File: config.mk
export PLATFORM = ihp-sg13g2
export DESIGN_NAME = uart_tx_frame
export DESIGN_NICKNAME = d
export VERILOG_FILES = /design/src/rtl/uart_tx_frame.sv
export SDC_FILE = /design/constraint.sdc
export NUM_CORES = 1
export LEC_CHECK = 0
export BUFFER_PORTS_ARGS = -buffer_cell sg13g2_buf_2
export CELL_PAD_IN_SITES_DETAIL_PLACEMENT = 2
export CELL_PAD_IN_SITES_GLOBAL_PLACEMENT = 2
export CORE_MARGIN = 20
export CORE_UTILIZATION = 30
export DETAILED_ROUTE_END_ITERATION = 6
export GPL_ROUTABILITY_DRIVEN = 0
export GPL_TIMING_DRIVEN = 0
export MAX_ROUTING_LAYER = Metal4
export PLACE_DENSITY = 0.72
export SETUP_SLACK_MARGIN = 0.5
export SLEW_MARGIN = 40
export SYNTH_ARGS = -nofsm -noshare
export SYNTH_HDL_FRONTEND = slang
export SYNTH_SLANG_ARGS = --single-unit
File: constraint.sdc
create_clock -name clk -period 2.6 [get_ports clk]
set_input_delay 0.39 -clock clk [delete_from_list [all_inputs] [get_ports clk]]
set_output_delay 0.39 -clock clk [all_outputs]
set_load 0.03 [all_outputs]
File: src/rtl/uart_tx_frame.sv
// uart_tx_frame: valid/ready UART transmit framer with internal baud divider.
// Optional line-break generation is enabled with `define UART_TX_BREAK_EN.
module uart_tx_frame #(
  parameter int BAUD_DIV    = 5208,
  parameter int DATA_BITS   = 8,
  parameter int PARITY_MODE = 0,
  parameter int STOP_BITS   = 1
) (
  input  logic                 clk,
  input  logic                 rst_n,
  input  logic [DATA_BITS-1:0] tx_data,
  input  logic                 tx_valid,
`ifdef UART_TX_BREAK_EN
  input  logic                 brk_req,
`endif
  output logic                 tx_ready,
  output logic                 tx,
  output logic                 busy,
  output logic                 done
);
  localparam int CW = $clog2(BAUD_DIV);
  generate
    if (BAUD_DIV < 2 || DATA_BITS < 5 || DATA_BITS > 9 || PARITY_MODE < 0 || PARITY_MODE > 2 ||
        STOP_BITS < 1 || STOP_BITS > 2) begin : g_bad_param
      $error("uart_tx_frame: illegal parameter value");
    end
  endgenerate
`ifdef UART_TX_BREAK_EN
  typedef enum logic [2:0] {IDLE, START, DATA, PARITY, STOP, BRK, MARK} state_t;
`else
  typedef enum logic [2:0] {IDLE, START, DATA, PARITY, STOP} state_t;
`endif
  state_t               state, state_n;
  logic [CW-1:0]        cnt, cnt_n;
  logic [3:0]           bits, bits_n;
  logic [DATA_BITS-1:0] shift, shift_n;
  logic                 par, par_n, tx_n, done_n, bit_end, accept;
  assign tx_ready = state == IDLE;
  assign busy     = state != IDLE;
  assign accept   = tx_valid & tx_ready;
  assign bit_end  = cnt == CW'(BAUD_DIV - 1);
  always_comb begin
    state_n = state;
    cnt_n   = bit_end ? '0 : cnt + 1'b1;
    bits_n  = bits;
    shift_n = shift;
    par_n   = par;
    tx_n    = tx;
    done_n  = 1'b0;
    case (state)
      IDLE: begin
        cnt_n = '0;
        if (accept) begin
          state_n = START;
          shift_n = tx_data;
          par_n   = ^tx_data ^ 1'(PARITY_MODE == 1);
          bits_n  = '0;
          tx_n    = 1'b0;
        end
`ifdef UART_TX_BREAK_EN
        else if (brk_req) begin
          state_n = BRK;
          tx_n    = 1'b0;
        end
`endif
      end
      START: if (bit_end) begin
        state_n = DATA;
        tx_n    = shift[0];
      end
      DATA: if (bit_end) begin
        shift_n = shift >> 1;
        if (bits == 4'(DATA_BITS - 1)) begin
          bits_n  = '0;
          state_n = PARITY_MODE != 0 ? PARITY : STOP;
          tx_n    = PARITY_MODE != 0 ? par : 1'b1;
        end else begin
          bits_n = bits + 1'b1;
          tx_n   = shift[1];
        end
      end
      PARITY: if (bit_end) begin
        state_n = STOP;
        tx_n    = 1'b1;
      end
      STOP: if (bit_end) begin
        bits_n  = bits == 4'(STOP_BITS - 1) ? '0 : bits + 1'b1;
        state_n = bits == 4'(STOP_BITS - 1) ? IDLE : STOP;
        done_n  = bits == 4'(STOP_BITS - 1);
      end
`ifdef UART_TX_BREAK_EN
      BRK: begin
        cnt_n = '0;
        if (!brk_req) begin
          state_n = MARK;
          tx_n    = 1'b1;
        end
      end
      MARK: if (bit_end) state_n = IDLE;
`endif
      default: begin
        state_n = IDLE;
        tx_n    = 1'b1;
      end
    endcase
  end
  always_ff @(posedge clk or negedge rst_n) begin
    if (!rst_n) begin
      state <= IDLE;
      cnt   <= '0;
      bits  <= '0;
      shift <= '0;
      par   <= 1'b0;
      tx    <= 1'b1;
      done  <= 1'b0;
    end else begin
      state <= state_n;
      cnt   <= cnt_n;
      bits  <= bits_n;
      shift <= shift_n;
      par   <= par_n;
      tx    <= tx_n;
      done  <= done_n;
    end
  end
endmodule

# Word level (Yosys, flattened, before mapping)
# Cells that the tools add are included.
[word_totals]
wordCells = 58
ff_bits = 30
input_bits = 11
mem_bits_ro = 0
ramBits = 0
memories = 0
latchBits = 0
out_inout_bits = 4
[op_classes]
n_eq_ne = 12
n_mux = 27
div = 0
reduce_logical = 9
order_cmp = 0
n_bitwise = 2
shift = 0
multipliers = 0
addsub = 2
[ops]
columns = ["op", "count"]
rows = [
  ["13-bit 2-to-1 mux", 2],
  ["3-bit 2-to-1 mux", 7],
  ["4-bit 2-to-1 mux", 5],
  ["8-bit 2-to-1 mux", 2],
  ["8-bit one-hot mux with 2 select lines", 1],
  ["3-bit one-hot mux with 5 select lines", 1],
  ["13-bit by 1-bit adder with 13-bit output, second input constant", 1],
  ["13-bit == test, second input constant", 1],
  ["4-bit one-hot mux with 3 select lines", 1],
  ["2-bit != test, second input constant", 5],
  ["1-bit 2-to-1 mux", 7],
  ["3-bit by 2-bit == test with 1-bit output, second input constant", 2],
  ["6-bit AND reduction", 1],
  ["3-bit nonzero test", 2],
  ["1-bit one-hot mux with 5 select lines", 1],
  ["5-bit AND reduction", 1],
  ["4-bit by 1-bit adder with 4-bit output, second input constant", 1],
  ["4-bit by 3-bit == test with 1-bit output, second input constant", 1],
  ["4-bit zero test", 1],
  ["4-bit AND reduction", 1],
  ["3-bit by 1-bit == test with 1-bit output, second input constant", 1],
  ["3-bit == test, second input constant", 1],
  ["3-bit zero test", 1],
  ["3-bit AND reduction", 1],
  ["4 further kinds", 4],
]

# Logic depth before layout (Yosys ltp)
# Gate-level depths: netlist of the first run.
[depth]
ltp_word = 4
depth_mapped = 6
ltp_nobuf = 5

# Worst setup path after synthesis of the first run
# No wires, ideal clock.
[synth_timing]
path_type = "register to register"
start = "register cnt[1]"
end = "register shift[1]"
setup_ns = 0.138
path_buffers = 1
required_ns = 2.462
path_stages_with_launch = 7
arrival_ns = 0.990
slack_ns = 1.472
cell_sequence = "dfrbpq_1 nand4_1 nor4_2 and4_1 buf_8 nor2_2 a221oi_1"
[synth_between]
elab_chain_len = 3
[synth_lines]
columns = ["element", "line", "text"]
rows = [
  ["from (decl)", "34", "logic [CW-1:0] cnt, cnt_n;"],
  ["from (signal assigned)", "118", "cnt <= cnt_n;"],
  ["13-bit == test", "41", "assign bit_end = cnt == CW'(BAUD_DIV - 1);"],
  ["2-bit != test (no source line)", "-", ""],
  ["3-bit AND reduction (no source line)", "-", ""],
  ["to (signal assigned)", "120", "shift <= shift_n;"],
  ["to (decl)", "36", "logic [DATA_BITS-1:0] shift, shift_n;"],
]
# No other way between the ends.
# A chain may end at the register's enable or synchronous reset.

# Final worst setup path of the first run
[layout_timing]
start = "register state[0]"
end = "output port tx_ready"
[layout_between]
elab_chain_len = 1
[layout_lines]
columns = ["element", "line", "text"]
rows = [
  ["from (decl)", "33", "state_t state, state_n;"],
  ["from (signal assigned)", "117", "state <= state_n;"],
  ["3-bit zero test", "38", "assign tx_ready = state == IDLE;"],
  ["to (decl)", "16", "output logic tx_ready,"],
]
# No other way between the ends.

==> results of run 1 <==
-- metal layers --
metal,track usage,share of wire,vias to the layer above
Metal1,-,-,685
Metal2,0.124,0.60,593
Metal3,0.0638,0.38,14
Metal4,0,0.011,0
Metal5,-,0,-
-- power breakdown --
part           switching [W]  internal (W)
registers          0.0000333      0.000702
clock network       0.000114      0.000128
logic              0.0000631     0.0000460
-- how the worst max path moves through the flow --
stage	end	from	slack, ns	cells after the start
4_1_cts	tx_ready	state[0]	1.20	3
3_3_place_gp	shift[3]	cnt[0]	1.31	6
2_1_floorplan	shift[1]	cnt[1]	1.47	6
6_report	tx_ready	state[0]	1.23	3
5_1_grt	shift[6]	state[0]	1.07	6
3_5_place_dp	shift[1]	state[0]	1.23	6
-- cell families (layout without fill, tap and decap cells) --
logic type	Yosys count	in the layout	share of synthesized area
flops	30	30	0.515
compound gates	26	26	0.103
mux	1	1	0.00636
xor+xnor	12	12	0.0610
simple gates	83	83	0.267
buf+inv	19	53	0.0477
-- sequential cells by signal, indices dropped and copies added (netlist names) --
signal and flops:
shift 8, tx 1, state 3, done 1
bits 4, cnt 13
-- cells in the final DEF (no fill, tap or decap), types with 8 or more instances in the layout --
cell type	n
dfrbpq_1	30
o21ai_1	9
buf_4	10
buf_1	12
nand2_1	8
inv_1	16
a221oi_1	8
buf_2	14
nor2_1	27
nor3_1	11
-- worst register-to-register path: cells and delay by family, from the launching register on --
kind | cells | stage delay, ns
flip-flops | 1 | 0.24
multiplexers | 1 | 0.19
AND/OR/NAND/NOR | 3 | 0.61
AO/OA/AOI/OAI | 1 | 0.20
-- cell usage after synthesis (4+ instances only) --
library cell  instances  share of area
nand2_1               8          0.020
nand2b_1              5          0.016
xnor2_1               7          0.036
or2_1                 4          0.013
nand3_1               4          0.013
nand4_1               5          0.019
inv_1                14          0.027
nor3_1               11          0.035
dfrbpq_1             30           0.51
a221oi_1              8          0.041
o21ai_1               9          0.029
nor2_1               27          0.069
a21oi_1               5          0.016
xor2_1                5          0.025
-- area by class of cell --
| type | count | area, um^2 |
|---|---|---|
| buffer | 5 | 59.9 |
| fill | 631 | 5970 |
| clock buffer | 9 | 131 |
| multi-input combinational | 122 | 1250 |
| timing repair buffer | 23 | 192 |
| inverter | 14 | 76.2 |
| sequential | 30 | 1470 |
| clock inverter | 2 | 10.9 |
-- per-stage QoR --
step	setup slack [ns]	hold WS (ns)
finish	1.23	0.319
global route	1.07	0.328
CTS	1.20	0.317
detailed placement	1.23	0.306
global placement	1.31	0.293
floorplan	1.47	0.277
==> impl_metrics.yaml, run 1 <==
power_and_ir_drop:
  ir_drop_v: 0.00193
  total_power_w: 0.00109
  p_leak_nw: 381
  power_density_nw_per_um2: 341
floorplan:
  row_count: 25
  tap_cells: 0
  initial_utilization: 0.311
  die_w_um: 138
  design.core.area_um2: 9160
  die_area_um2: 18900
  pin_count: 15
  die_h_um: 138
clock_network:
  ctsResizeCount: 0
  cts_setup_buffers: 0
  path_clk_slew_ns: 0.04
  cts_buffers: 9
  insertion_delay_ns: 0.23
  cts_tree: "done"
  cts_buffer_depth: 2
  cts_hold_buf: 0
  htree_levels: 3
  cts-root-buf: "buf_4"
  clkSinkCount: 30
timing:
  fin_setup_tns_ns: 0
  setup-violations-final: 0
  post-route-period-util: 0.527
  slew_violations: 0
  max_slew_margin: 0.896
  grt_setup_unrepaired: "false"
  fin_crit_ns: 1.37
  final.setup_skew_ns: 0.00222
  final_hold_viol_count: 0
  drv_fanout: 0
  fmax_mhz: 730
  worst_pin_slew_ns: 0.261
grt:
  grt_pass1_vias: 1418
  grt_first_pass_wirelength_um: 9400
  grt_max_degree: 9
  antenna_found_initial: 0
  grt_util_all_layers: 0.0626
  overflow: 0
worst_setup_path:
  rrSetupSlack_ns: 1.24
  crit_buf_inv: 2
  crit_required_ns: 2.21
  cp_slowest_stage_delay_ns: 0.23
  worstPathArrival_ns: 0.98
  endpoint_kind: "primary output"
  cp_max_fo: 7
  critPathSlowestCell: "dfrbpq_1"
  worstPathCellList: "nor3_1 -> buf_1 -> buf_2"
  worstSetupPathType: "flip-flop to primary output"
  cp_top_family: "buffers and inverters"
  rr_endpoint: "bits[0]"
  r2r_start: "cnt[1]"
  rr_worst_depth: 5
  critPathLaunchType: "flip-flop"
logic_synthesis:
  syn-num-nets: 182
  yosysWarnings: 1
  synth_area_um2: 2850
  ys_types: 33
  seq_area_frac_synth: 0.515
  syn_avg_cell_area_um2: 16.7
  synth_top_flop_cell: "dfrbpq_1"
  synthCells: 171
  ys_ff_latch: 30
drt:
  vias: 1292
  drt_first_pass_iters: 4
  wl_metal4_um: 66
  drt_first_iter_violations: 70
  ant_nets: 0
  via_per_inst: 6.30
  wl_metal2_um: 3520
  wl_metal3_um: 2240
  wirelength_um: 5820
  drcViolationCount: 0
  avgRoutedWirePerCell_um: 28.4
run_status:
  outcome: "finished, final reports clean"
placement:
  placed_area_um2: 3050
  dp.cells: 194
  place_hpwl_um: 4530
  numPortBuffers: 14
hold_path:
  hold_path_depth: 2
  whs_endpoint: "shift[1]"
  min_path_type: "flip-flop to flip-flop"
  hold_start: "shift[2]"
final_layout:
  fin_area_um2: 3190
  layout.cells.non_filler: 205
  n_antenna_cell: 0
  nNetsFinal: 216
  drive_gt1_frac: 0.151
  post-route-util: 0.348
  syn_to_final_growth_pct: 11.7
run:
  cap_violations: 0
No activity file was read; power rests on OpenSTA's default activity.
==> inputs of run 2 (changes only) <==
==> constraint.sdc (replaced) <==
create_clock -name clk -period 1.3 [get_ports clk]
set_input_delay 0.195 -clock clk [delete_from_list [all_inputs] [get_ports clk]]
set_output_delay 0.195 -clock clk [all_outputs]
set_load 0.03 [all_outputs]
==> run 2 against run 1 <==
Against the previous run: clock skew grew 0.0039 ns; die area is the same; critical path depth grew 5; sequential share of layout area shrank 7.6 points; sequential cell count is the same; wire length grew 29%; first-iteration DRC count shrank 21%; critical endpoint is now bits[3]; largest power group unchanged; highest routed layer unchanged.
==> impl_metrics.yaml, run 2 (same netlist as run 1, synthesis figures left out) <==
run_status:
  outcome: "finished, final reports clean"
grt:
  overflow: 0
  antenna_found_initial: 0
  grt_max_degree: 9
  grt_util_all_layers: 0.0705
  grt_first_pass_wirelength_um: 10600
  grt_pass1_vias: 1590
run:
  cap_violations: 0
final_layout:
  layout.cells.non_filler: 260
  n_antenna_cell: 0
  post-route-util: 0.422
  final_common_cell: "buf_1"
  syn_to_final_growth_pct: 35.5
  largest_reg_flops: 13
  drive_gt1_frac: 0.308
  nNetsFinal: 266
  top_register: "cnt"
  final_cell_mix: "buf_1, buf_2, dfrbpq_1"
  reg.largest.list: "cnt (13), shift (8), bits (4)"
timing:
  fmax_mhz: 779
  fin_setup_tns_ns: 0
  max_slew_margin: 0.905
  fin_crit_ns: 1.28
  post-route-period-util: 0.987
  setup-violations-final: 0
  drv_fanout: 0
  slew_violations: 0
  final_hold_viol_count: 0
  worst_pin_slew_ns: 0.238
  worst_slack_ns: 0.0167
  grt_setup_unrepaired: "true"
  final.setup_skew_ns: 0.00615
floorplan:
  tap_cells: 0
  die_w_um: 138
  die_area_um2: 18900
  design.core.area_um2: 9160
  die_h_um: 138
  pin_count: 15
  row_count: 25
  initial_utilization: 0.311
placement:
  dp.cells: 195
  numPortBuffers: 14
  place_hpwl_um: 4450
  dp_slack_ns: -0.00544
drt:
  drcViolationCount: 0
  ant_nets: 0
  wirelength_um: 7500
  via_per_inst: 5.90
  drt_first_iter_violations: 55
  avgRoutedWirePerCell_um: 28.9
  vias: 1534
  drt_first_pass_iters: 4
worst_setup_path:
  rrSetupSlack_ns: 0.02
  rr_worst_depth: 8
  critPathSlowestCell: "dfrbpq_2"
  endpoint: "bits[3]"
  cp_max_fo: 6
  cp_top_family: "simple AND/OR/NAND/NOR gates"
  cp-startpoint: "cnt[4]"
  r2r_start: "cnt[4]"
  critPathLaunchType: "flip-flop"
  worstSetupPathType: "flip-flop to flip-flop"
  cp_slowest_stage_delay_ns: 0.19
  crit_buf_inv: 3
  endpoint_kind: "flip-flop"
  crit_required_ns: 1.42
  rr_endpoint: "bits[3]"
  crit_cells: 8
  worstPathCellList: "nand4_1 -> buf_2 -> nor4_2 -> buf_1 -> a21oi_2 -> buf_2 -> nor4_2 -> o21ai_1"
  worstPathArrival_ns: 1.40
clock_network:
  htree_levels: 3
  clkSinkCount: 30
  cts_buffer_depth: 2
  cts-root-buf: "buf_4"
  path_clk_slew_ns: 0.04
  cts_buffers: 9
  insertion_delay_ns: 0.23
  cts_tree: "done"
power_and_ir_drop:
  ir_drop_v: 0.00800
  total_power_w: 0.00243
  p_leak_nw: 346
  power_density_nw_per_um2: 628
hold_path:
  min_path_type: "primary input to flip-flop"
run 2: cell count changes in the layout (fill, tap and decap cells not counted), sizes merged:
cell  delta
buf     +55
run 2: area by class of cell:
| class | count | area (um^2) |
|---|---|---|
| flip-flops and latches | 30 | 1490 |
| clock buffers | 14 | 167 |
| repair buffers | 73 | 717 |
| multi-input cells | 122 | 1340 |
| clock inverters | 2 | 10.9 |
| plain buffers | 5 | 61.7 |
| fillers | 623 | 5300 |
| inverters | 14 | 83.5 |
run 2: worst min-delay path by stage:
stage	startpoint	end	slack [ns]	cells past startpoint
final	tx_data[2]	shift[2]	0.16	3
after global routing	tx_data[3]	shift[3]	0.15	3
after CTS	tx_data[5]	shift[5]	0.16	3
after detailed placement	cnt[0]	cnt[0]	0.28	1
after global placement	cnt[0]	cnt[0]	0.28	1
after floorplan	cnt[0]	cnt[0]	0.27	1
run 2: metal layers:
| metal | share of wire | wire [um] | up-vias | track usage |
|---|---|---|---|---|
| Metal5 | 0 | 0 | - | - |
| Metal3 | 0.39 | 2900 | 18 | 0.0730 |
| Metal2 | 0.60 | 4480 | 728 | 0.138 |
| Metal1 | - | - | 788 | - |
| Metal4 | 0.017 | 128 | 0 | 0 |
run 2: repair_timing:
action                                  in CTS  in global routing
setup buffers                               28                 21
pin swaps                                   15                 19
hold buffers                                 0                  0
resized for setup                           22                 26
endpoints found under the setup margin      40                 41
run 2: power by group:
| part | switching [W] | internal (W) |
|---|---|---|
| clock network | 0.000254 | 0.000301 |
| registers | 0.0000441 | 0.00142 |
| logic | 0.000231 | 0.000181 |
| total | 0.000529 | 0.00190 |
run 2: through the flow:
step                instance area (um^2)  hold WS, ns
floorplan                           2900        0.267
global placement                    3030        0.277
detailed placement                  3100        0.283
CTS                                 3580        0.155
global route                        3870        0.145
finish                              3870        0.157
run 2: worst register-to-register path: cells and delay by family (launching register included):
kind / cells / stage delay, ns
AO/OA/AOI/OAI: 2 / 0.20
buffers and inverters: 3 / 0.38
flip-flops: 1 / 0.19
AND/OR/NAND/NOR: 3 / 0.40
==> inputs of run 3 (changes only) <==
--- a/config.mk
+++ b/config.mk
@@ -15,6 +15,7 @@
 export GPL_TIMING_DRIVEN = 0
 export MAX_ROUTING_LAYER = Metal4
 export PLACE_DENSITY = 0.72
+export RECOVER_POWER = 100
 export SETUP_SLACK_MARGIN = 0.5
 export SLEW_MARGIN = 40
 export SYNTH_ARGS = -nofsm -noshare
==> run 3 against run 2 <==
Against the previous run: via count unchanged; clock skew about the same; largest cell class unchanged; sequential power about the same.
==> impl_metrics.yaml, run 3 (same netlist as run 1, synthesis figures left out) <==
clock_network:
  cts-root-buf: "buf_4"
  clkSinkCount: 30
  cts_buffer_depth: 2
  insertion_delay_ns: 0.23
  cts_buffers: 9
  htree_levels: 3
  cts_tree: "done"
  path_clk_slew_ns: 0.04
floorplan:
  pin_count: 15
  initial_utilization: 0.311
  die_h_um: 138
  row_count: 25
  tap_cells: 0
  die_area_um2: 18900
  design.core.area_um2: 9160
  die_w_um: 138
placement:
  dp.cells: 195
  placed_area_um2: 3100
  numPortBuffers: 14
  place_hpwl_um: 4450
final_layout:
  fillers: 623
  top_register: "cnt"
  final_common_cell: "buf_1"
  nNetsFinal: 266
  n_antenna_cell: 0
  layout.cells.non_filler: 260
  final_cell_mix: "buf_1, dfrbpq_1, buf_2, nor2_1, inv_1"
  fin_area_um2: 3860
  largest_reg_flops: 13
  reg.largest.list: "cnt (13), shift (8), bits (4)"
  drive_gt1_frac: 0.288
  syn_to_final_growth_pct: 35.2
drt:
  via_per_inst: 5.90
  wirelength_um: 7500
  vias: 1534
  ant_nets: 0
  drt_first_iter_violations: 58
  wl_metal2_um: 4500
  wl_metal3_um: 2900
  wl_metal4_um: 97
  avgRoutedWirePerCell_um: 28.8
  drcViolationCount: 0
  topRoutingLayerUsed: "Metal4"
  drt_first_pass_iters: 4
worst_setup_path:
  cp_max_fo: 6
  critPathSlowestCell: "dfrbpq_2"
  worstSetupPathType: "flip-flop to flip-flop"
  crit_buf_inv: 3
  worstPathCellList: "nand4_1 -> buf_2 -> nor4_2 -> buf_1 -> a21oi_2 -> buf_2 -> nor4_2 -> o21ai_1"
  critPathLaunchType: "flip-flop"
  rr_worst_depth: 8
  crit_required_ns: 1.42
  cp_slowest_stage_delay_ns: 0.19
  worstPathArrival_ns: 1.40
  cp_top_family: "simple AND/OR/NAND/NOR gates"
  crit_cells: 8
  endpoint_kind: "flip-flop"
timing:
  max_slew_margin: 0.905
  hold_ws_ns: 0.157
  worst_pin_slew_ns: 0.239
  fin_crit_ns: 1.28
  drv_fanout: 0
  grt_setup_unrepaired: "true"
  setup-violations-final: 0
  fmax_mhz: 779
  final.setup_skew_ns: 0.00589
  slew_violations: 0
  final_hold_viol_count: 0
  post-route-period-util: 0.988
grt:
  overflow: 0
  grt_max_degree: 9
  grt_pass1_vias: 1590
  grt_first_pass_wirelength_um: 10600
  antenna_found_initial: 0
  grt_util_all_layers: 0.0705
power_and_ir_drop:
  ir_drop_v: 0.00798
  p_leak_nw: 346
  power_density_nw_per_um2: 628
run_status:
  outcome: "finished, final reports clean"
hold_path:
  min_path_type: "primary input to flip-flop"
  hold_path_depth: 3
run:
  cap_violations: 0
-- run 3: per-stage QoR --
| stage | TNS (ns) | total power [W] | utilization | setup WS (ns) |
|---|---|---|---|---|
| 6_report | 0 | 0.00242 | 0.421 | 0.0160 |
| 5_1_grt | -0.365 | 0.00253 | 0.421 | -0.0564 |
| 4_1_cts | 0 | 0.00234 | 0.390 | 0.0946 |
| 3_5_place_dp | -0.00544 | 0.00172 | 0.338 | -0.00544 |
| 3_3_place_gp | 0 | 0.00169 | 0.330 | 0.0304 |
| 2_1_floorplan | 0 | 0.00163 | - | 0.195 |
-- run 3: report_power, final --
| part | switching (W) | internal (W) |
|---|---|---|
| Sequential | 0.0000441 | 0.00142 |
| Combinational | 0.000230 | 0.000179 |
| Clock | 0.000254 | 0.000301 |
| Total | 0.000528 | 0.00189 |
-- run 3: metal layers --
layer,vias to the layer above,track usage
Metal1,788,-
Metal2,732,0.138
Metal3,14,0.0730
Metal4,0,0
Metal5,-,-
-- run 3: timing repair --
action,CTS,global route
hold buffers,0,0
gates resized for setup,22,26
setup buffers,28,21
endpoints found under the setup margin,40,41
pin swaps,15,19
-- run 3: final cells by class --
| cell class | count | area (um^2) | share of cell area |
|---|---|---|---|
| inverter | 14 | 81.6 | 0.0212 |
| timing repair buffer | 73 | 709 | 0.184 |
| clock buffer | 14 | 167 | 0.0433 |
| sequential | 30 | 1490 | 0.386 |
| buffer | 5 | 61.7 | 0.0160 |
| multi-input combinational | 122 | 1340 | 0.347 |
| clock inverter | 2 | 10.9 | 0.00282 |
-- run 3: final timing paths --
kind,end,slack (ns),startpoint
worst max-delay path,bits[3],0.02,cnt[4]
worst min-delay path,shift[2],0.16,tx_data[2]
worst max register to register,bits[3],0.02,cnt[4]
worst min register to register,shift[0],0.31,shift[0]
max in group asynchronous,cnt[2],0.41,rst_n
min in group asynchronous,cnt[7],0.33,rst_n
-- run 3: worst register-to-register path: stages (launching register included) --
cell	delay, ns
dfrbpq_2	0.19
nand4_1	0.16
buf_2	0.13
nor4_2	0.14
buf_1	0.12
a21oi_2	0.13
buf_2	0.12
nor4_2	0.11
o21ai_1	0.07
